<file path="src/rtl/press_logic.sv">
// rtl/press_logic.sv - button press synchronizer, hold-duration timer and release-time position latch
module press_logic #(
    parameter int TICK_DIV = 4,
    parameter int DIV_W    = 16
) (
    input  logic       clk,
    input  logic       rst,
    input  logic       BTN,
    input  logic [1:0] random,
    output logic       is_pressing,
    output logic [3:0] press_time,
    output logic [1:0] position
);

    typedef enum logic {
        IDLE     = 1'b0,
        PRESSING = 1'b1
    } state_t;

    localparam logic [DIV_W-1:0] DIV_MAX  = DIV_W'(TICK_DIV - 1);
    localparam logic [3:0]       TIME_MAX = 4'd15;

    state_t           state;
    logic             btn_meta;
    logic             btn_s;
    logic [DIV_W-1:0] divider;

    // Two-flop synchronizer for the asynchronous push-button
    always_ff @(posedge clk or posedge rst) begin
        if (rst) begin
            btn_meta <= 1'b0;
            btn_s    <= 1'b0;
        end else begin
            btn_meta <= BTN;
            btn_s    <= btn_meta;
        end
    end

    // Press state machine: hold-time divider/counter and position capture on release
    always_ff @(posedge clk or posedge rst) begin
        if (rst) begin
            state       <= IDLE;
            is_pressing <= 1'b0;
            press_time  <= 4'd0;
            divider     <= '0;
            position    <= 2'd0;
        end else begin
            case (state)
                IDLE: begin
                    if (btn_s) begin
                        state       <= PRESSING;
                        is_pressing <= 1'b1;
                        press_time  <= 4'd0;
                        divider     <= '0;
                    end
                end
                PRESSING: begin
                    // The exit edge still counts as a held cycle
                    if (divider == DIV_MAX) begin
                        divider <= '0;
                        if (press_time != TIME_MAX) begin
                            press_time <= press_time + 4'd1;
                        end
                    end else begin
                        divider <= divider + 1'b1;
                    end
                    if (!btn_s) begin
                        state       <= IDLE;
                        is_pressing <= 1'b0;
                        position    <= random;
                    end
                end
                default: begin
                    state       <= IDLE;
                    is_pressing <= 1'b0;
                end
            endcase
        end
    end

endmodule

</file>
<file path="config.mk">
export PLATFORM = ihp-sg13g2
export DESIGN_NAME = press_logic
export DESIGN_NICKNAME = d
export VERILOG_FILES = /design/src/rtl/press_logic.sv
export SDC_FILE = /design/constraint.sdc
export NUM_CORES = 1
export LEC_CHECK = 0
export BUFFER_PORTS_ARGS = -buffer_cell sg13g2_buf_2
export CAP_MARGIN = 20
export CORE_MARGIN = 20
export CORE_UTILIZATION = 50
export CTS_BUF_LIST = sg13g2_buf_8
export DETAILED_ROUTE_END_ITERATION = 12
export GPL_ROUTABILITY_DRIVEN = 1
export PLACE_DENSITY = 0.83
export SLEW_MARGIN = 5
export SYNTH_ARGS = -nofsm -noshare
export SYNTH_HDL_FRONTEND = slang
export SYNTH_SLANG_ARGS = --single-unit
export TNS_END_PERCENT = 100
</file>
<file path="constraint.sdc">
create_clock -name clk -period 1.1 [get_ports clk]
set_input_delay 0.165 -clock clk [delete_from_list [all_inputs] [get_ports clk]]
set_output_delay 0.165 -clock clk [all_outputs]
set_load 0.01 [all_outputs]
</file>
==> results of run 1 <==
logic make-up (layout without fill, tap and decap cells):
| group | Yosys count | after routing |
|---|---|---|
| and+or+nand+nor | 61 | 61 |
| DFF | 26 | 26 |
| AOI/OAI and AO/OA | 15 | 15 |
| buffers and inverters | 15 | 51 |
| muxes | 11 | 11 |
| xor gates and xnor gates | 1 | 1 |
registers in the layout (all words and copies together) (netlist names):
register     flops
btn_meta         1
position         2
is_pressing      1
btn_s            1
press_time       4
state            1
divider         16
where the power goes:
| part | switching [W] | internal (W) |
|---|---|---|
| sequential | 0.0000142 | 0.00132 |
| combinational | 0.0000562 | 0.0000387 |
| clock | 0.000225 | 0.000341 |
| total | 0.000295 | 0.00170 |
worst register-to-register path, stage by stage (launching register included):
cell             delay (ns)
sg13g2_dfrbpq_1        0.20
sg13g2_nand4_1         0.13
sg13g2_buf_2           0.12
sg13g2_nor3_2          0.11
sg13g2_buf_2           0.12
sg13g2_nand3_1         0.10
sg13g2_mux2_1          0.15
layer usage:
| layer | vias up | track usage, % |
|---|---|---|
| Metal3 | 38 | 7.154 |
| Metal2 | 463 | 14.65 |
| Metal1 | 540 | - |
| Metal4 | 0 | 0.3901 |
| Metal5 | - | 0 |
cell type report:
class,count,share of cell area (%)
flip-flops and latches,26,47.67
multi-input cells,88,35.36
repair buffers,31,9.533
clock buffers,5,4.395
inverters,13,2.637
clock inverters,2,0.4057
through the flow:
stage	TNS, ns	total power (W)	setup slack, ns
finish	0	0.001993	0.06096
detailed placement	0	0.001434	0.006445
global route	-0.05517	0.002057	-0.03200
CTS	0	0.002002	0.006045
floorplan	0	0.001388	0.01156
global placement	0	0.001428	0.04602
timing repair:
item / CTS / global route
hold buffers: 0 / 0
pin swaps: 1 / 5
endpoints found under the setup margin: 2 / 7
resized for setup: 0 / 10
setup buffers: 1 / 1
cell usage in the layout, fill, tap and decap left out, types with 2 or more instances in the layout:
cell	synthesis	routed
sg13g2_nor3_2	2	2
sg13g2_nand2b_1	2	2
sg13g2_nand4_1	3	3
sg13g2_o21ai_1	9	9
sg13g2_nand2_1	13	12
sg13g2_dfrbpq_2	0	3
sg13g2_buf_1	2	14
sg13g2_buf_2	0	17
sg13g2_buf_8	0	5
sg13g2_and4_1	3	2
sg13g2_nor3_1	5	5
sg13g2_dfrbpq_1	26	23
sg13g2_nand3_1	7	7
sg13g2_inv_1	13	15
sg13g2_nor2_1	16	16
sg13g2_mux2_1	10	10
sg13g2_a21oi_1	4	4
sg13g2_or2_2	2	2
sg13g2_nor4_1	4	2
sg13g2_nor4_2	0	2
how the worst max path moves through the flow:
stage                                to  slack [ns]  depth (start not counted)
after floorplan             divider[11]        0.01                          4
after global placement    press_time[2]        0.05                          5
after detailed placement     divider[7]       0.006                          4
after CTS                 press_time[0]       0.006                          6
after global routing        divider[10]       -0.03                          6
final                       divider[10]        0.06                          6
==> impl_table.tex, run 1 <==
\begin{tabular}{lr}
\hline
Metric & Value \\
\hline
\multicolumn{2}{l}{\textbf{Run status}} \\
Outcome & finished, final reports clean \\
\multicolumn{2}{l}{\textbf{GRT}} \\
Via count of the first global-routing pass & 1027 \\
Total overflow reported by the global router & 0 \\
Tot GR Track Use & 5.291\% \\
Maximum number of pins on one net before global-route repair & 9 \\
Antenna violations before repair & 0 \\
Global-route wire length before repair & 6451 um \\
\multicolumn{2}{l}{\textbf{Synth}} \\
Share of the synthesized area in the top cell type & 55.85\% \\
Top cells by area in the synthesized netlist & sg13g2\_dfrbpq\_1 (56\%), sg13g2\_mux2\_1 (8.0\%), sg13g2\_nor2\_1 (5.1\%) \\
Mean cell area of the mapped netlist & 17.68 um\^{}2 \\
Simple-Gate Fraction of Synth Area & 24.58\% \\
Synthesized instance count & 129 \\
Library cell occupying the most area in the post-synthesis netlist & sg13g2\_dfrbpq\_1 \\
Sequential cell area fraction in the yosys report & 55.85\% \\
Combinational family with the most area after synthesis & simple AND/OR/NAND/NOR gates \\
Dominant cell by count in the synthesized netlist & sg13g2\_dfrbpq\_1 \\
Compound-cell area share of the yosys netlist & 6.364\% \\
Number of distinct library cell variants in the gate-level netlist after synthesis & 24 \\
Synthesized flop and latch total & 26 \\
Top FF cell, synth & sg13g2\_dfrbpq\_1 \\
Yosys warning count & 1 \\
Xor and xnor area share after synthesis & 0.6364\% \\
Cell area after technology mapping & 0.002281 mm\^{}2 \\
Post-synth top cells & sg13g2\_dfrbpq\_1 (26), sg13g2\_nor2\_1 (16), sg13g2\_inv\_1 (13), sg13g2\_nand2\_1 (13), sg13g2\_mux2\_1 (10) \\
Synth Net Count & 134 \\
Mux contribution to synthesized area & 8.831\% \\
\multicolumn{2}{l}{\textbf{Clocking}} \\
Htree depth & 2 \\
TritonCTS clock tree & done \\
Worst-path clk slew & 0.03 ns \\
Clock sink count & 26 \\
Clock Latency Late Sink & 0.14 ns \\
Clock Root Buffer & sg13g2\_buf\_8 \\
TritonCTS buffer count & 5 \\
Buffer levels on the longest clock path & 2 \\
\multicolumn{2}{l}{\textbf{Die}} \\
Standard-cell rows & 17 \\
Chip height & 107.5 um \\
Chip Width & 107.5 um \\
Boundary Pins & 12 \\
Tap cell instance count & 0 \\
Die area & 0.01156 mm\^{}2 \\
Starting Density & 52.82\% \\
Placeable core region & 0.004318 mm\^{}2 \\
\multicolumn{2}{l}{\textbf{Detailed routing}} \\
Remaining routing DRC violations & 0 \\
Routed vias & 1041 \\
Post-detailed-route via-to-cell ratio & 6.309 \\
Top sig layer & Metal4 \\
Routed wire length on Metal3 & 1545 um \\
DRT antenna net count & 0 \\
Detailed-routed wire length on Metal4 & 249 um \\
Routed WL & 4002 um \\
Number of iterations in the first detailed-routing pass & 4 \\
Number of design-rule violations left by the first detailed-router iteration & 109 \\
Detailed-routing wirelength on Metal2 & 2207 um \\
WL/cell & 24.25 um \\
\multicolumn{2}{l}{\textbf{Layout}} \\
Antenna Diode Count & 0 \\
Number of standard cells in the final layout excluding fillers & 165 \\
Number of nets in the layout & 170 \\
Final Core Density & 62.14\% \\
Layout overhead on the synthesized area & 17.66\% \\
Register Area & 0.001279 mm\^{}2 \\
Fillers & 221 \\
Area of all placed cells without fillers & 0.002684 mm\^{}2 \\
Area of the multi-input gates & 948.9 um\^{}2 \\
Ratio of cells with drive above 1 in the final layout & 21.21\% \\
\multicolumn{2}{l}{\textbf{Worst setup path}} \\
Critical path capture point type & register \\
Critical R2R Launch & divider[6] \\
Reg-to-Reg End & divider[10] \\
Kind of critical path & reg2reg \\
CP startpoint kind & register \\
Worst Path Arrival & 1.07 ns \\
Cell family contributing the most delay on the critical path & simple AND/OR/NAND/NOR gates \\
Cell breakdown of the critical path & nand4\_1 -> buf\_2 -> nor3\_2 -> buf\_2 -> nand3\_1 -> mux2\_1 \\
Number of cells on the worst reg-to-reg path & 6 \\
Stage delay of the slowest cell on the critical path & 0.20 ns \\
Worst path slowest cell & sg13g2\_dfrbpq\_1 \\
Worst EP required & 1.13 ns \\
Buffer and inverter count on the worst path & 2 \\
First element of the critical path & divider[6] \\
Peak fanout along the critical path & 5 \\
Setup slack, reg-to-reg & 0.06 ns \\
Critical path's most frequent cell & sg13g2\_buf\_2 \\
\multicolumn{2}{l}{\textbf{STA}} \\
Hold slack & 0.1090 ns \\
Final critical-path share of the clock period & 94.46\% \\
Max-fanout violation count & 0 \\
Rel. slew slack & 91.52\% \\
Max Clk Rate & 962.4 MHz \\
Setup repair after global routing missed its margin & yes \\
Pin slew with the least headroom to its limit & 0.2125 ns \\
Number of hold violations in the final report & 0 \\
Final Critical Period & 1.039 ns \\
Number of failing setup endpoints in the final timing report & 0 \\
Max-slew violations & 0 \\
Clock skew after layout & 0.001407 ns \\
\multicolumn{2}{l}{\textbf{Placement}} \\
Cells after DPL & 156 \\
Post-DP HPWL & 2832 um \\
Area post-placement & 0.002498 mm\^{}2 \\
Port-buffer cells & 11 \\
Final RePlAce weighted congestion & 0.4531 \\
\multicolumn{2}{l}{\textbf{Min path}} \\
Class of the worst hold path & in2reg \\
Worst Hold Endpoint & btn\_meta \\
Beginning of the worst hold path & BTN \\
Worst hold path stage count & 1 \\
\multicolumn{2}{l}{\textbf{Power}} \\
Leak & 116.2 nW \\
Worst IR drop on VDD & 6.213 mV \\
Power density of the placed cells & 742.8 mW/mm\^{}2 \\
\multicolumn{2}{l}{\textbf{Run}} \\
Maxcap violations & 0 \\
\hline
\end{tabular}
No activity file was read; power rests on OpenSTA's default activity.
==> run 2: changes to the inputs <==
- CORE_ASPECT_RATIO: unset -> 0.9
- GPL_TIMING_DRIVEN: unset -> 0
==> impl_table.tex, run 2 (synthesis results as in run 1) <==
\begin{tabular}{lr}
\hline
Metric & Value \\
\hline
\multicolumn{2}{l}{\textbf{Detailed routing}} \\
Post-detailed-route via-to-cell ratio & 6.259 (was 6.309) \\
Detailed-routed wire length on Metal4 & 118 um (was 249 um) \\
Routed WL & 3829 um (was 4002 um) \\
Routed vias & 1014 (was 1041) \\
Detailed-routing wirelength on Metal2 & 2084 um (was 2207 um) \\
WL/cell & 23.64 um (was 24.25 um) \\
Routed wire length on Metal3 & 1626 um (was 1545 um) \\
Remaining routing DRC violations & 0 (unchanged) \\
Number of design-rule violations left by the first detailed-router iteration & 45 (was 109) \\
DRT antenna net count & 0 (unchanged) \\
Number of iterations in the first detailed-routing pass & 4 (unchanged) \\
\multicolumn{2}{l}{\textbf{GRT}} \\
Via count of the first global-routing pass & 998 (was 1027) \\
Antenna violations before repair & 0 (unchanged) \\
Tot GR Track Use & 4.856\% (was 5.291\%) \\
Global-route wire length before repair & 6156 um (was 6451 um) \\
Maximum number of pins on one net before global-route repair & 9 (unchanged) \\
Total overflow reported by the global router & 0 (unchanged) \\
\multicolumn{2}{l}{\textbf{Layout}} \\
Fillers & 202 (was 221) \\
Largest register by flop count & divider (unchanged) \\
Final Core Density & 62.67\% (was 62.14\%) \\
Ratio of cells with drive above 1 in the final layout & 22.22\% (was 21.21\%) \\
Layout overhead on the synthesized area & 17.26\% (was 17.66\%) \\
Antenna Diode Count & 0 (unchanged) \\
Top library cells by usage in the layout, fill and taps aside & sg13g2\_dfrbpq\_1 (21), sg13g2\_nor2\_1 (16), sg13g2\_inv\_1 (15) (was sg13g2\_dfrbpq\_1 (23), sg13g2\_buf\_2 (17), sg13g2\_nor2\_1 (16)) \\
Regs by FF count & divider (16), press\_time (4), position (2) (unchanged) \\
Number of nets in the layout & 167 (was 170) \\
Most frequent standard cell in the layout excluding fill and tap cells & sg13g2\_dfrbpq\_1 (unchanged) \\
Max reg flops & 16 (unchanged) \\
Area of all placed cells without fillers & 0.002674 mm\^{}2 (was 0.002684 mm\^{}2) \\
\multicolumn{2}{l}{\textbf{STA}} \\
Number of failing setup endpoints in the final timing report & 0 (unchanged) \\
Rel. slew slack & 90.57\% (was 91.52\%) \\
Max Clk Rate & 926.4 MHz (was 962.4 MHz) \\
Max-slew violations & 0 (unchanged) \\
Pin slew with the least headroom to its limit & 0.2365 ns (was 0.2125 ns) \\
Final Critical Period & 1.079 ns (was 1.039 ns) \\
Final critical-path share of the clock period & 98.13\% (was 94.46\%) \\
Setup repair after global routing missed its margin & yes (unchanged) \\
Final setup TNS & 0 ns (unchanged) \\
Max-fanout violation count & 0 (unchanged) \\
Clock skew after layout & 0.001712 ns (was 0.001407 ns) \\
Number of hold violations in the final report & 0 (unchanged) \\
\multicolumn{2}{l}{\textbf{Power}} \\
Power consumption & 0.001998 W (was 0.001993 W) \\
Power density of the placed cells & 747.0 mW/mm\^{}2 (was 742.8 mW/mm\^{}2) \\
Leak & 117.3 nW (was 116.2 nW) \\
Worst IR drop on VDD & 3.639 mV (was 6.213 mV) \\
\multicolumn{2}{l}{\textbf{Run status}} \\
Outcome & finished, final reports clean (unchanged) \\
\multicolumn{2}{l}{\textbf{Die}} \\
Chip Width & 111.2 um (was 107.5 um) \\
Chip height & 104.1 um (was 107.5 um) \\
Starting Density & 53.44\% (was 52.82\%) \\
Boundary Pins & 12 (unchanged) \\
Placeable core region & 0.004267 mm\^{}2 (was 0.004318 mm\^{}2) \\
Tap cell instance count & 0 (unchanged) \\
Die area & 0.01157 mm\^{}2 (was 0.01156 mm\^{}2) \\
Standard-cell rows & 16 (was 17) \\
\multicolumn{2}{l}{\textbf{Clocking}} \\
Clock sink count & 26 (unchanged) \\
Clock Root Buffer & sg13g2\_buf\_8 (unchanged) \\
Worst-path clk slew & 0.03 ns (about the same) \\
Buffer levels on the longest clock path & 2 (unchanged) \\
Clock Latency Late Sink & 0.14 ns (about the same) \\
Number of hold buffers added after CTS & 0 (unchanged) \\
TritonCTS buffer count & 5 (unchanged) \\
TritonCTS clock tree & done (unchanged) \\
Htree depth & 2 (unchanged) \\
\multicolumn{2}{l}{\textbf{Min path}} \\
Worst hold path stage count & 1 (unchanged) \\
Class of the worst hold path & in2reg (unchanged) \\
\multicolumn{2}{l}{\textbf{Placement}} \\
Area post-placement & 0.002424 mm\^{}2 (was 0.002498 mm\^{}2) \\
Final RePlAce weighted congestion & 0.4810 (was 0.4531) \\
Port-buffer cells & 11 (unchanged) \\
Post-DP HPWL & 2717 um (was 2832 um) \\
\multicolumn{2}{l}{\textbf{Worst setup path}} \\
Kind of critical path & reg2reg (unchanged) \\
Peak fanout along the critical path & 5 (unchanged) \\
Critical path capture point type & register (unchanged) \\
Worst Path Arrival & 1.11 ns (was 1.07 ns) \\
CP startpoint kind & register (unchanged) \\
Worst EP required & 1.13 ns (about the same) \\
Number of cells on the worst reg-to-reg path & 5 (was 6) \\
\multicolumn{2}{l}{\textbf{Run}} \\
Maxcap violations & 0 (unchanged) \\
\hline
\end{tabular}
run 2: cell count changes in the layout (fill, tap and decap cells not counted), sizes merged:
cell / previous run / this run
buf: 36 / 33
run 2: worst paths after layout:
| path | from | end | slack [ns] |
|---|---|---|---|
| worst max-delay path | divider[1] | divider[12] | 0.02 |
| worst max register to register | divider[1] | divider[12] | 0.02 |
| min in group asynchronous | rst | divider[8] | 0.50 |
| max in group asynchronous | rst | divider[6] | 0.46 |
| worst min register to register | btn_meta | btn_s | 0.19 |
| worst min-delay path | BTN | btn_meta | 0.11 |
run 2: stage by stage:
stage	hold slack, ns	std cells	worst slack [ns]
2_1_floorplan	0.1836	129	0.01156
3_3_place_gp	0.1845	140	-0.1670
3_5_place_dp	0.1842	146	-0.1889
4_1_cts	0.1039	158	0.003850
5_1_grt	0.1045	162	-0.03134
6_report	0.1086	162	0.02056
run 2: layout make-up:
type	count	area [um^2]	share of cell area (%)
Sequential cell	26	1283	47.96
Buffer	1	7.258	0.2714
Clock buffer	5	117.9	4.410
Timing Repair Buffer	27	228.6	8.548
Inverter	13	70.76	2.646
Multi-Input combinational cell	88	956.2	35.75
Clock inverter	2	10.89	0.4071
run 2: repair_timing:
item / in CTS / in global routing
endpoints found under the setup margin: 12 / 12
pin swaps: 3 / 5
resized for setup: 3 / 8
setup buffers: 6 / 4
run 2: critical path: stages, from the launching register on:
cell and delay, ns:
sg13g2_dfrbpq_2 0.21, sg13g2_nand3_1 0.13, sg13g2_buf_4 0.12, sg13g2_or2_2 0.17, sg13g2_nor3_1 0.14, sg13g2_mux2_1 0.19
run 2: per-layer routing:
layer   global-route usage (%)  share of wire, %  vias up
Metal1                       -                 -      532
Metal3                   7.083                42       21
Metal5                       0                 0        -
Metal4                  0.1682               3.1        0
Metal2                   12.99                54      461
run 2: report_power, final:
part	internal (W)	switching, W
registers	0.00132	0.0000214
logic	0.0000381	0.0000512
clock network	0.000341	0.000227
==> run 3: changes to the inputs <==
- PLACE_DENSITY: 0.83 -> 0.8
- RECOVER_POWER: unset -> 25
- clock period: 1.1 -> 1.16 ns (I/O delays scaled with it)
==> impl_table.tex, run 3 (synthesis results as in run 1) <==
\begin{tabular}{lr}
\hline
Metric & Value \\
\hline
\multicolumn{2}{l}{\textbf{STA}} \\
Final critical-path share of the clock period & 97.52\% (was 98.13\%) \\
Setup repair after global routing missed its margin & yes (unchanged) \\
Max Clk Rate & 884.0 MHz (was 926.4 MHz) \\
Final Critical Period & 1.131 ns (was 1.079 ns) \\
Max-slew violations & 0 (unchanged) \\
Final setup TNS & 0 ns (unchanged) \\
Hold slack & 0.1173 ns (was 0.1086 ns) \\
Number of hold violations in the final report & 0 (unchanged) \\
Rel. slew slack & 90.98\% (was 90.57\%) \\
Pin slew with the least headroom to its limit & 0.2262 ns (was 0.2365 ns) \\
Final worst-path setup slack & 0.02878 ns (was 0.02056 ns) \\
Clock skew after layout & 0.0007611 ns (was 0.001712 ns) \\
Number of failing setup endpoints in the final timing report & 0 (unchanged) \\
Max-fanout violation count & 0 (unchanged) \\
\multicolumn{2}{l}{\textbf{Die}} \\
Standard-cell rows & 16 (unchanged) \\
Boundary Pins & 12 (unchanged) \\
Chip height & 104.1 um (unchanged) \\
Die area & 0.01157 mm\^{}2 (unchanged) \\
Tap cell instance count & 0 (unchanged) \\
Chip Width & 111.2 um (unchanged) \\
Starting Density & 53.44\% (unchanged) \\
Placeable core region & 0.004267 mm\^{}2 (unchanged) \\
\multicolumn{2}{l}{\textbf{Worst setup path}} \\
CP startpoint kind & register (unchanged) \\
Setup slack, reg-to-reg & 0.03 ns (was 0.02 ns) \\
Reg-to-Reg End & press\_time[2] (was divider[12]) \\
Critical R2R Launch & state (was divider[1]) \\
Worst EP required & 1.16 ns (was 1.13 ns) \\
Number of cells on the worst reg-to-reg path & 6 (was 5) \\
Peak fanout along the critical path & 8 (was 5) \\
Cell breakdown of the critical path & nand3\_1 -> buf\_4 -> buf\_4 -> nor3\_2 -> nand3\_1 -> a221oi\_1 (was nand3\_1 -> buf\_4 -> or2\_2 -> nor3\_1 -> mux2\_1) \\
Kind of critical path & reg2reg (unchanged) \\
Worst Path Arrival & 1.13 ns (was 1.11 ns) \\
Worst path slowest cell & sg13g2\_dfrbpq\_1 (was sg13g2\_dfrbpq\_2) \\
Stage delay of the slowest cell on the critical path & 0.25 ns (was 0.21 ns) \\
Critical path capture point type & register (unchanged) \\
\multicolumn{2}{l}{\textbf{GRT}} \\
Tot GR Track Use & 4.712\% (was 4.856\%) \\
Global-route wire length before repair & 6012 um (was 6156 um) \\
Maximum number of pins on one net before global-route repair & 9 (unchanged) \\
Total overflow reported by the global router & 0 (unchanged) \\
Via count of the first global-routing pass & 984 (was 998) \\
Antenna violations before repair & 0 (unchanged) \\
\multicolumn{2}{l}{\textbf{Detailed routing}} \\
Number of iterations in the first detailed-routing pass & 4 (unchanged) \\
Remaining routing DRC violations & 0 (unchanged) \\
WL/cell & 23.38 um (was 23.64 um) \\
Routed WL & 3741 um (was 3829 um) \\
DRT antenna net count & 0 (unchanged) \\
Post-detailed-route via-to-cell ratio & 6.481 (was 6.259) \\
Number of design-rule violations left by the first detailed-router iteration & 61 (was 45) \\
Routed vias & 1037 (was 1014) \\
\multicolumn{2}{l}{\textbf{Min path}} \\
Class of the worst hold path & in2reg (unchanged) \\
Beginning of the worst hold path & BTN (unchanged) \\
Worst Hold Endpoint & btn\_meta (unchanged) \\
Worst hold path stage count & 1 (unchanged) \\
\multicolumn{2}{l}{\textbf{Layout}} \\
Top library cells by usage in the layout, fill and taps aside & sg13g2\_dfrbpq\_1 (24), sg13g2\_buf\_1 (17), sg13g2\_nor2\_1 (16) (was sg13g2\_dfrbpq\_1 (21), sg13g2\_nor2\_1 (16), sg13g2\_inv\_1 (15)) \\
Largest register by flop count & divider (unchanged) \\
Regs by FF count & divider (16), press\_time (4), position (2) (unchanged) \\
Number of nets in the layout & 165 (was 167) \\
Register Area & 0.001277 mm\^{}2 (was 0.001283 mm\^{}2) \\
Antenna Diode Count & 0 (unchanged) \\
Ratio of cells with drive above 1 in the final layout & 15.00\% (was 22.22\%) \\
Max reg flops & 16 (unchanged) \\
Most frequent standard cell in the layout excluding fill and tap cells & sg13g2\_dfrbpq\_1 (unchanged) \\
Layout overhead on the synthesized area & 15.19\% (was 17.26\%) \\
Area of the multi-input gates & 934.4 um\^{}2 (was 956.2 um\^{}2) \\
Fillers & 202 (unchanged) \\
\multicolumn{2}{l}{\textbf{Placement}} \\
Worst Setup Slack post-DPL & -0.1427 ns (was -0.1889 ns) \\
Final RePlAce weighted congestion & 0.4782 (was 0.4810) \\
Post-DP HPWL & 2673 um (was 2717 um) \\
Port-buffer cells & 11 (unchanged) \\
\multicolumn{2}{l}{\textbf{Clocking}} \\
TritonCTS clock tree & done (unchanged) \\
TritonCTS buffer count & 5 (unchanged) \\
Clock Latency Late Sink & 0.14 ns (about the same) \\
Buffer levels on the longest clock path & 2 (unchanged) \\
Clock sink count & 26 (unchanged) \\
Clock Root Buffer & sg13g2\_buf\_8 (unchanged) \\
Htree depth & 2 (unchanged) \\
Worst-path clk slew & 0.03 ns (about the same) \\
\multicolumn{2}{l}{\textbf{Power}} \\
Power consumption & 0.001878 W (was 0.001998 W) \\
Worst IR drop on VDD & 5.294 mV (was 3.639 mV) \\
Power density of the placed cells & 714.6 mW/mm\^{}2 (was 747.0 mW/mm\^{}2) \\
Leak & 118.9 nW (was 117.3 nW) \\
\multicolumn{2}{l}{\textbf{Run status}} \\
Outcome & finished, final reports clean (unchanged) \\
\multicolumn{2}{l}{\textbf{Run}} \\
Maxcap violations & 0 (unchanged) \\
\hline
\end{tabular}
[run 3: cell count changes in the layout (fill, tap and decap cells not counted), sizes merged]
cell and delta:
buf -2
[run 3: cell type report]
cell class / instances / share of cell area, %
multi-input combinational: 88 / 35.57
timing repair buffer: 25 / 7.942
clock inverter: 2 / 0.4144
buffer: 1 / 0.2762
inverter: 13 / 2.693
sequential: 26 / 48.62
clock buffer: 5 / 4.489
[run 3: how the worst max path moves through the flow]
stage	startpoint	end	slack, ns
2_1_floorplan	state	divider[11]	0.05
3_3_place_gp	state	divider[11]	-0.12
3_5_place_dp	state	divider[11]	-0.14
4_1_cts	divider[5]	divider[11]	0.003
5_1_grt	state	press_time[2]	-0.06
6_report	state	press_time[2]	0.03
[run 3: timing repair]
action	CTS	global route
endpoints found under the hold margin	0	0
gates resized for setup	1	4
setup buffers	2	7
setup endpoints to repair	10	6
hold buffers	0	0
pin swaps	1	4
cloned	0	0
[run 3: critical path: cells and delay by family (launching register included)]
family	cells	cell delay (ns)
compound gates	1	0.16
flops	1	0.25
buf+inv	2	0.20
simple gates	3	0.38
[run 3: report_power, final]
group          switching, W  internal [W]
sequential        0.0000192       0.00125
clock              0.000209      0.000323
combinational     0.0000459     0.0000319
total              0.000274       0.00160
[run 3: stage by stage]
stage          cells  cell area, um^2  utilization, %
6_report         160             2627           61.56
3_3_place_gp     140             2380           55.78
3_5_place_dp     145             2417           56.63
2_1_floorplan    129             2281               -
5_1_grt          160             2627           61.56
4_1_cts          153             2569           60.20
[run 3: routing by layer]
metal	share of wire (%)	wire length (um)	vias up	track usage (%)
Metal1	-	-	529	-
Metal2	54	2009	464	12.36
Metal3	41	1551	37	7.176
Metal4	4.2	157	7	0
Metal5	0.61	23	-	0
